**src/rtl/adc_capture_sequencer.sv**
```systemverilog
// Periodic 3-channel ADC capture into a data-memory ring buffer, sharing the write port with the CPU.
// Optional `ADC_SEQ_WRAP_IRQ_EN adds a wrapIrq pulse when the ring index wraps.
module adc_capture_sequencer #(
    parameter int unsigned PERIOD    = 1000,
    parameter logic [9:0]  BASE_ADDR = 10'd992,
    parameter int unsigned BUF_DEPTH = 32,
    localparam int unsigned IdxW     = $clog2(BUF_DEPTH)
) (
    input  logic            clk,
    input  logic            rst,
    input  logic            enable,
    input  logic            clearOverrun,
    input  logic [7:0]      ADC0,
    input  logic [7:0]      ADC1,
    input  logic [7:0]      ADC2,
    input  logic            cpuWE,
    input  logic [9:0]      cpuWriteAddr,
    input  logic [23:0]     cpuWriteData,
    output logic            memWE,
    output logic [9:0]      memWriteAddr,
    output logic [23:0]     memWriteData,
    output logic [IdxW-1:0] writeIndex,
    output logic            sampleDone,
    output logic            overrun
`ifdef ADC_SEQ_WRAP_IRQ_EN
    ,
    output logic            wrapIrq
`endif
);

    localparam int unsigned CntW = $clog2(PERIOD);

    typedef enum logic {StIdle, StPending} state_e;

    state_e          state_q, state_d;
    logic [CntW-1:0] cnt_q, cnt_d;
    logic [23:0]     word_q, word_d;
    logic [IdxW-1:0] idx_q, idx_d;
    logic            done_q, done_d;
    logic            ovr_q, ovr_d;
    logic            tick, commit, drop;
`ifdef ADC_SEQ_WRAP_IRQ_EN
    logic            wrap_q, wrap_d;
`endif

    assign tick   = enable && (cnt_q == CntW'(PERIOD - 1));
    assign commit = (state_q == StPending) && !cpuWE;
    assign drop   = (state_q == StPending) && cpuWE && tick;

    always_ff @(posedge clk) begin
        if (rst) begin
            state_q <= StIdle;
            cnt_q   <= '0;
            word_q  <= '0;
            idx_q   <= '0;
            done_q  <= 1'b0;
            ovr_q   <= 1'b0;
`ifdef ADC_SEQ_WRAP_IRQ_EN
            wrap_q  <= 1'b0;
`endif
        end else begin
            state_q <= state_d;
            cnt_q   <= cnt_d;
            word_q  <= word_d;
            idx_q   <= idx_d;
            done_q  <= done_d;
            ovr_q   <= ovr_d;
`ifdef ADC_SEQ_WRAP_IRQ_EN
            wrap_q  <= wrap_d;
`endif
        end
    end

    always_comb begin
        state_d = state_q;
        word_d  = word_q;
        idx_d   = idx_q;
        done_d  = commit;
        cnt_d   = (!enable || tick) ? '0 : cnt_q + 1'b1;
        // A drop in the same cycle as a clear leaves the flag set.
        ovr_d   = drop ? 1'b1 : (clearOverrun ? 1'b0 : ovr_q);
`ifdef ADC_SEQ_WRAP_IRQ_EN
        wrap_d  = commit && (idx_q == IdxW'(BUF_DEPTH - 1));
`endif
        unique case (state_q)
            StIdle: begin
                if (tick) begin
                    word_d  = {ADC2, ADC1, ADC0};
                    state_d = StPending;
                end
            end
            StPending: begin
                if (!cpuWE) begin
                    idx_d = (idx_q == IdxW'(BUF_DEPTH - 1)) ? '0 : idx_q + 1'b1;
                    if (tick) begin
                        word_d = {ADC2, ADC1, ADC0};
                    end else begin
                        state_d = StIdle;
                    end
                end
            end
            default: state_d = StIdle;
        endcase
    end

    // The CPU always owns the port when it writes; the sequencer fills idle slots only.
    always_comb begin
        memWE        = cpuWE;
        memWriteAddr = cpuWriteAddr;
        memWriteData = cpuWriteData;
        if (!cpuWE && (state_q == StPending)) begin
            memWE        = 1'b1;
            memWriteAddr = BASE_ADDR + 10'(idx_q);
            memWriteData = word_q;
        end
    end

    assign writeIndex = idx_q;
    assign sampleDone = done_q;
    assign overrun    = ovr_q;
`ifdef ADC_SEQ_WRAP_IRQ_EN
    assign wrapIrq    = wrap_q;
`endif

endmodule
```
**config.mk**
```make
export PLATFORM = ihp-sg13g2
export DESIGN_NAME = adc_capture_sequencer
export DESIGN_NICKNAME = d
export VERILOG_FILES = /design/src/rtl/adc_capture_sequencer.sv
export SDC_FILE = /design/constraint.sdc
export NUM_CORES = 1
export LEC_CHECK = 0
export BUFFER_PORTS_ARGS = -buffer_cell sg13g2_buf_4
export CAP_MARGIN = 20
export CORE_ASPECT_RATIO = 1.1
export CORE_UTILIZATION = 50
export DETAILED_ROUTE_END_ITERATION = 10
export GPL_TIMING_DRIVEN = 1
export PLACE_DENSITY = 0.81
export SLEW_MARGIN = 20
export SYNTH_ARGS = -nofsm -noshare
export SYNTH_HDL_FRONTEND = slang
export SYNTH_SLANG_ARGS = --single-unit
```
**constraint.sdc**
```tcl
create_clock -name clk -period 1.9 [get_ports clk]
set_clock_uncertainty 0.2 [all_clocks]
set_input_delay 0.38 -clock clk [delete_from_list [all_inputs] [get_ports clk]]
set_output_delay 0.38 -clock clk [all_outputs]
set_load 0.005 [all_outputs]
```
==> results.json, run 1 <==
{
  "drt_iter0_markers": 136,
  "ios": 105,
  "status": "complete, no violations",
  "ys_seq_area_share_pct": 47.0,
  "cts_buffer_depth": 2,
  "dr_wl_metal4_um": 114,
  "critPathRequiredTime_ns": 1.32,
  "synth_area_um2": 4380,
  "grt_max_degree": 9,
  "cp-end-kind": "primary output",
  "num_vias": 2220,
  "cts-root-buf": "buf_4",
  "slowest_stage": "dfrbpq_1",
  "wl_metal2_mm": 5.29,
  "timing.rr.start": "cnt_q[0]",
  "final_cell_area_um2": 6190,
  "place_congestion": 0.533,
  "ir_worst_vdd_v": 0.00408,
  "drt_first_pass_iters": 4,
  "drt-vias-per-instance": 5.47,
  "die_h_um": 133,
  "dieArea_um2": 16500,
  "wl_metal3_mm": 4.48,
  "grt.overflow.total": 0,
  "cts.sinks": 42,
  "critPathLaunch": "state_q",
  "p_leak_nw": 180,
  "drive_gt1_share_pct": 29.1,
  "diodes": 0,
  "hold_path_class": "flip-flop to flip-flop",
  "critPathLaunchType": "flip-flop",
  "grt_usage_pct": 8.36,
  "multi_input_area_um2": 1930,
  "place_area_um2": 6030,
  "yosys.area_share.xor_xnor_pct": 4.31,
  "postCtsHoldBufs": 0,
  "cts_setup_buffers": 0,
  "wl_per_cell_um": 24.3,
  "rows": 25,
  "antenna_found_initial": 0,
  "tightest_slew_ns": 0.235,
  "core_um2": 8390,
  "synth.area.mux_share_pct": 12.1,
  "synth-simple-area-share_pct": 16.4,
  "critPathKind": "flip-flop to primary output",
  "synth_compound_area_share_pct": 11.2,
  "setup_violations": 0,
  "arrival_ns": 1.18,
  "detail-route-antenna-nets": 0,
  "finalMaxSlewViolations": 0,
  "drv_fanout": 0,
  "cts-htree-levels": 3,
  "fin_tns_setup_ns": 0,
  "numCtsBuffers": 9,
  "timing.slew.headroom_pct": 90.6,
  "cp_cell_sequence": "nand2b_1, buf_1, buf_1, nand2b_1, buf_4",
  "io_buffers": 104,
  "ys_top_cells_by_area": "dfrbpq_1 47%, mux2_1 12%, nand4_1 7.5%, a21oi_1 5.8%, o21ai_1 5.4%",
  "seq_area_um2": 2060,
  "fp.dieW_um": 124,
  "synth_top_area_share_pct": 47.0,
  "ys_ff_latch": 42,
  "fill_cells": 399,
  "crit_buf_inv": 3,
  "rsz0062_at_grt": "no",
  "finalHoldViolCount": 0,
  "taps": 0,
  "clock_latency_ns": 0.23,
  "fmax_mhz": 567,
  "cpLargestDelayFamily": "buffers and inverters",
  "synthToLayoutAreaGrowth_pct": 41.5,
  "cts_tree": "done",
  "drv_cap": 0,
  "syn_area_per_cell_um2": 18.3,
  "top_layer": "Metal4",
  "drc": 0,
  "powerDensity_nw_per_um2": 282,
  "dpl.hpwl_mm": 8.23,
  "fin_crit_ns": 1.76,
  "wirelength_mm": 9.88,
  "synth_cell_types": 26,
  "synth_comb_area_leader": "simple AND/OR/NAND/NOR gates",
  "initial_core_util_pct": 52.2,
  "grt_pass1_vias": 2364,
  "cts_resized": 0,
  "path_max_fanout": 8,
  "grt_pass1_wl_mm": 15.3,
  "fin_total_pwr_mw": 1.75,
  "synth_top_area_cell": "dfrbpq_1",
  "clkTransAtPathRegs_ns": 0.04,
  "yosysWarnings": 1,
  "cp_slowest_stage_delay_ns": 0.24,
  "finalCritPeriodShare_pct": 92.8,
  "synth_cells": 239,
  "nets": 465,
  "min-delay-start": "cnt_q[0]"
}
[synth_stat cells]
master / n
mux2_2: 1
buf_8: 7
nor2_1: 11
and4_1: 1
buf_16: 2
nand2_2: 1
inv_1: 2
xnor2_1: 6
nand2_1: 6
nand4_1: 30
mux2_1: 28
buf_2: 2
tiehi: 1
dfrbpq_1: 42
buf_4: 2
and3_1: 2
nand3_1: 3
o21ai_1: 26
nor2b_1: 3
and2_1: 8
buf_1: 10
a21oi_1: 28
nand2b_1: 8
or2_1: 1
nor3_1: 1
xor2_1: 7
[flip-flops by register name, indices dropped and copies added (netlist names)]
register and count:
cnt_q 10, state_q 1, writeIndex 5, word_q 24, overrun 1, sampleDone 1
[layout by cell type, fill, tap and decap left out, types with 7 or more instances in the layout]
master / instances
a21oi_1: 28
and2_1: 8
buf_1: 27
buf_4: 113
dfrbpq_1: 42
inv_1: 8
mux2_1: 28
nand2b_1: 8
nand4_1: 30
nor2_1: 11
o21ai_1: 26
tiehi: 42
xor2_1: 7
[per-layer routing]
| layer | GRT usage, % | up-vias |
|---|---|---|
| Metal2 | 21.3 | 1018 |
| Metal3 | 13.2 | 28 |
| Metal4 | 0 | 0 |
| Metal1 | - | 1174 |
| Metal5 | 0 | - |
[power by group]
part | internal [mW] | switching (mW)
registers | 1.19 | 0.00107
logic | 0.111 | 0.0486
clock network | 0.183 | 0.210
[logic make-up after synthesis]
group | Yosys count
and+or+nand+nor | 75
AOI/OAI and AO/OA | 54
DFF | 42
muxes | 29
buffers and inverters | 25
xor gates and xnor gates | 13
other | 1
[through the flow]
step / setup WS (ns) / util [%] / cells / hold WS [ns]
2_1_floorplan: 0.315 / - / 280 / 0.0686
3_3_place_gp: 0.228 / 71.9 / 391 / 0.0822
3_5_place_dp: 0.156 / 71.9 / 391 / 0.0901
4_1_cts: 0.121 / 73.8 / 406 / 0.100
5_1_grt: 0.00676 / 73.8 / 406 / 0.0842
6_report: 0.137 / 73.8 / 406 / 0.102
[worst paths after layout]
| kind | endpoint | slack (ns) | depth (start not counted) |
|---|---|---|---|
| worst max-delay path | memWriteAddr[7] | 0.14 | 5 |
| worst min-delay path | cnt_q[0] | 0.10 | 1 |
| worst max register to register | word_q[16] | 0.34 | 6 |
| worst min register to register | cnt_q[0] | 0.10 | 1 |
[layout make-up]
cell class	instances	area share, %
repair buffers	134	28.0
inverters	2	0.176
multi-input cells	171	31.1
clock buffers	9	2.11
flip-flops and latches	42	33.2
clock inverters	6	0.527
tie cells	42	4.92
Note: power is estimated with default switching activity, not from simulation.
==> run 2, diff against run 1 <==
==> constraint.sdc (replaced) <==
create_clock -name clk -period 1.9 [get_ports clk]
set_clock_uncertainty 0.2 [all_clocks]
set_input_delay 0.285 -clock clk [delete_from_list [all_inputs] [get_ports clk]]
set_output_delay 0.285 -clock clk [all_outputs]
set_load 0.005 [all_outputs]
==> run 2 against run 1 <==
Net effect: hold slack worse by 0.064 ns; critical path depth unchanged; total power decreased by 0.16%; register-to-register slack about the same; global-route usage up 0.14 points; die area unchanged; cell area decreased by 0.21%; critical path type unchanged.
==> results.json, run 2 (synthesized netlist as in run 1, its figures left out) <==
{
  "ios": 105,
  "cts_buffer_depth": 2,
  "min-delay-start": "ADC1[5]",
  "fmax_mhz": 589,
  "tightest_slew_ns": 0.255,
  "cts-htree-levels": 3,
  "grt_max_degree": 9,
  "drt_iter0_markers": 117,
  "core_um2": 8390,
  "drt-vias-per-instance": 5.41,
  "grt_pass1_wl_mm": 15.6,
  "finalMaxSlewViolations": 0,
  "grt_usage_pct": 8.50,
  "critPathLaunchType": "flip-flop",
  "dpl.hpwl_mm": 8.41,
  "p_leak_nw": 180,
  "cp-end-kind": "primary output",
  "intPower_mw": 1.49,
  "fin_tns_setup_ns": 0,
  "timing.slew.headroom_pct": 89.8,
  "cts.sinks": 42,
  "wirelength_mm": 9.94,
  "path_max_fanout": 8,
  "final_cell_mix": "113 x buf_4, 42 x dfrbpq_1, 42 x tiehi",
  "numCtsBuffers": 9,
  "nets": 462,
  "wl_per_cell_um": 24.7,
  "drv_cap": 0,
  "antenna_found_initial": 0,
  "critPathRequiredTime_ns": 1.41,
  "arrival_ns": 1.21,
  "detail-route-antenna-nets": 0,
  "final_common_cell": "buf_4",
  "fin_crit_ns": 1.70,
  "grt_pass1_vias": 2291,
  "clock_latency_ns": 0.23,
  "diodes": 0,
  "drive_gt1_share_pct": 29.3,
  "rsz0062_at_grt": "no",
  "drt_first_pass_iters": 4,
  "fin_util_pct": 73.7,
  "rows": 25,
  "hold_path_class": "input pin to flip-flop",
  "p_seq_share_pct": 68.5,
  "wl_metal2_mm": 5.49,
  "num_vias": 2180,
  "taps": 0,
  "combPwrFrac_pct": 9.3,
  "drv_fanout": 0,
  "place_congestion": 0.531,
  "top_layer": "Metal4",
  "reg2reg_depth": 5,
  "cts_tree": "done",
  "timing.rr.start": "cnt_q[0]",
  "io_buffers": 104,
  "clkTransAtPathRegs_ns": 0.05,
  "setup_violations": 0,
  "synthToLayoutAreaGrowth_pct": 41.3,
  "hold_depth": 3,
  "drc": 0,
  "pwr-share-clk_pct": 22.3,
  "hold_ws_ns": 0.0374,
  "fp.dieW_um": 124,
  "wl_metal3_mm": 4.28,
  "dieArea_um2": 16500,
  "cts_setup_buffers": 0,
  "regMostFlops": "word_q",
  "powerDensity_nw_per_um2": 282,
  "cts-root-buf": "buf_4",
  "grt.overflow.total": 0,
  "status": "complete, no violations",
  "die_h_um": 133,
  "dr_wl_metal4_um": 168,
  "largest_reg_flops": 24,
  "fill_cells": 404,
  "regToRegSetupSlack_ns": 0.33,
  "hold_path_end": "word_q[13]",
  "cts_resized": 0,
  "critPathKind": "flip-flop to primary output",
  "timing.rr.end": "cnt_q[6]",
  "swShare_pct": 14.6,
  "multi_input_area_um2": 1930,
  "seq_area_um2": 2060,
  "finalCritPeriodShare_pct": 89.3,
  "finalHoldViolCount": 0,
  "switchingPower_mw": 0.255,
  "initial_core_util_pct": 52.2,
  "ir_worst_vdd_v": 0.00221
}
[run 2: per-stage QoR]
stage,std cells,instance area [um2],worst slack (ns),power [mW]
floorplan,280,4670,0.505,1.25
detailed placement,387,6000,0.292,1.37
finish,403,6180,0.204,1.75
global route,403,6180,0.0884,1.80
CTS,403,6180,0.183,1.75
global placement,387,6000,0.335,1.37
[run 2: area by class of cell]
type | count | area share (%)
sequential | 42 | 33.3
multi-input combinational | 171 | 31.1
timing repair buffer | 131 | 27.8
tie | 42 | 4.93
clock buffer | 9 | 2.11
clock inverter | 6 | 0.528
inverter | 2 | 0.176
[run 2: worst max-delay path by stage]
stage                  start  slack (ns)  cells past startpoint               end
floorplan              cpuWE        0.50                      4  memWriteData[10]
global placement    cnt_q[0]        0.34                      5          cnt_q[7]
detailed placement     cpuWE        0.29                      6   memWriteData[7]
finish               state_q        0.20                      5   memWriteData[7]
global route         state_q        0.09                      5   memWriteData[7]
CTS                  state_q        0.18                      5   memWriteData[7]
[run 2: routing by layer]
metal,global-route usage [%],up-vias
Metal2,22.6,966
Metal4,0,0
Metal3,12.7,43
Metal5,0,-
Metal1,-,1171
[run 2: what timing repair did]
action                                  in CTS  in global routing
hold buffers                                 1                  0
endpoints found under the hold margin        2                  0
endpoints found under the setup margin       0                  0
[run 2: critical path, cell delays in order, from the launching register on]
cell and delay, ns:
dfrbpq_1 0.23, nand2b_1 0.16, buf_2 0.17, buf_2 0.16, mux2_1 0.17, buf_4 0.10
[run 2: power by group through the flow]
stage	Combinational, mW	Sequential, mW	Clock (mW)
after floorplan	0.0393	1.21	0
after global placement	0.157	1.21	0
after detailed placement	0.160	1.21	0
after CTS	0.162	1.19	0.397
after global routing	0.174	1.19	0.428
final	0.162	1.20	0.389
==> run 3, diff against run 2 <==
CAP_MARGIN = unset   (was 20)
PLACE_DENSITY = unset   (was 0.81)
PLACE_DENSITY_LB_ADDON = 0.3   (was unset)
==> run 3 against run 2 <==
Net effect: cell area is 0.29% lower; sequential power is essentially flat; via count is 0.69% lower; clock power increased by 2%; maximum frequency grew 1.7%; largest power group unchanged; count of clock-buffer cells in the layout unchanged.
==> results.json, run 3 (synthesized netlist as in run 1, its figures left out) <==
{
  "fin_total_pwr_mw": 1.75,
  "drive_gt1_share_pct": 29.1,
  "ios": 105,
  "critPathLaunchType": "flip-flop",
  "wl_per_cell_um": 24.7,
  "timing.slew.headroom_pct": 87.9,
  "largest_reg_flops": 24,
  "crit_buf_inv": 2,
  "grt.overflow.total": 0,
  "cp.depth": 4,
  "core_um2": 8390,
  "cts-root-buf": "buf_4",
  "drc": 0,
  "tightest_slew_ns": 0.303,
  "slowest_stage": "buf_1",
  "cp_cell_sequence": "nand2b_1, buf_1, mux2_1, buf_4",
  "cts_tree": "done",
  "cts_buffer_depth": 2,
  "rows": 25,
  "drv_fanout": 0,
  "critPathRequiredTime_ns": 1.41,
  "grt_usage_pct": 8.29,
  "numCtsBuffers": 9,
  "hold_path_end": "word_q[7]",
  "rsz0062_at_grt": "no",
  "finalCritPeriodShare_pct": 87.8,
  "drt_iter0_markers": 105,
  "hold_depth": 2,
  "io_buffers": 104,
  "initial_core_util_pct": 52.2,
  "num_vias": 2165,
  "final_common_cell": "buf_4",
  "finalHoldViolCount": 0,
  "cp_slowest_stage_delay_ns": 0.24,
  "preCtsSetupSlack_ns": 0.322,
  "antenna_found_initial": 0,
  "drv_cap": 0,
  "dpl.hpwl_mm": 8.20,
  "diodes": 0,
  "timing.rr.end": "word_q[4]",
  "min-delay-start": "rst",
  "clock_latency_ns": 0.23,
  "fp.dieW_um": 124,
  "setup_slack_ns": 0.233,
  "hold_path_class": "input pin to flip-flop",
  "grt_pass1_vias": 2198,
  "path_max_fanout": 8,
  "status": "complete, no violations",
  "final_cell_mix": "113 x buf_4, 42 x dfrbpq_1, 42 x tiehi",
  "arrival_ns": 1.18,
  "ir_worst_vdd_v": 0.00201,
  "wirelength_mm": 9.92,
  "nets": 461,
  "grt_pass1_wl_mm": 15.1,
  "reg2reg_depth": 6,
  "regToRegSetupSlack_ns": 0.31,
  "powerDensity_nw_per_um2": 284,
  "grt_max_degree": 9,
  "cts-htree-levels": 3,
  "taps": 0,
  "detail-route-antenna-nets": 0,
  "cpLargestDelayFamily": "buffers and inverters",
  "finalMaxSlewViolations": 0,
  "synthToLayoutAreaGrowth_pct": 40.8,
  "setup_violations": 0,
  "clkTransAtPathRegs_ns": 0.05,
  "place_congestion": 0.535,
  "fin_crit_ns": 1.67,
  "critPathKind": "flip-flop to primary output",
  "fin_tns_setup_ns": 0,
  "die_h_um": 133,
  "cts_setup_buffers": 0,
  "drt-vias-per-instance": 5.39,
  "cts_resized": 0,
  "cp-end-kind": "primary output",
  "cts.sinks": 42,
  "timing.rr.start": "cnt_q[0]",
  "drt_first_pass_iters": 4,
  "fmax_mhz": 600,
  "regMostFlops": "word_q",
  "dieArea_um2": 16500,
  "p_leak_nw": 185,
  "postCtsHoldBufs": 0
}
[run 3: where the power goes]
part | switching, mW | total (mW) | internal, mW
clock network | 0.214 | 0.398 | 0.184
logic | 0.0490 | 0.160 | 0.111
registers | 0.00113 | 1.19 | 1.19
[run 3: per-stage QoR]
| step | std cells | utilization, % | hold WS, ns | area (um2) |
|---|---|---|---|---|
| after CTS | 402 | 73.4 | 0.00803 | 6160 |
| after floorplan | 280 | - | 0.0686 | 4670 |
| after detailed placement | 387 | 71.5 | 0.0925 | 6000 |
| after global routing | 402 | 73.4 | 0.00352 | 6160 |
| after global placement | 387 | 71.5 | 0.0876 | 6000 |
| final | 402 | 73.4 | 0.0113 | 6160 |
[run 3: worst max-delay path by stage]
| stage | start | end | slack (ns) |
|---|---|---|---|
| after CTS | state_q | memWriteData[8] | 0.21 |
| after detailed placement | cpuWE | memWriteData[8] | 0.32 |
| after global routing | state_q | memWriteAddr[1] | 0.10 |
| final | state_q | memWriteAddr[1] | 0.23 |
| after floorplan | cpuWE | memWriteData[10] | 0.50 |
| after global placement | cpuWE | memWriteAddr[1] | 0.36 |
[run 3: area by class of cell]
cell class / instances / area, um2
sequential: 42 / 2060
multi-input combinational: 171 / 1930
inverter: 2 / 10.9
timing repair buffer: 130 / 1700
clock inverter: 6 / 32.7
clock buffer: 9 / 131
fill: 389 / 2230
tie: 42 / 305
[run 3: worst register-to-register path, delay by kind of cell, from the launching register on]
family | cells | stage delay (ns)
buffers and inverters | 2 | 0.30
and+or+nand+nor | 3 | 0.63
DFF | 1 | 0.22
AOI/OAI and AO/OA | 1 | 0.11
[run 3: metal layers]
| metal | GRT usage (%) | routed length, um | vias up |
|---|---|---|---|
| Metal2 | 22.1 | 5420 | 953 |
| Metal3 | 12.4 | 4340 | 43 |
| Metal5 | 0 | 0 | - |
| Metal4 | 0 | 156 | 0 |
| Metal1 | - | - | 1169 |
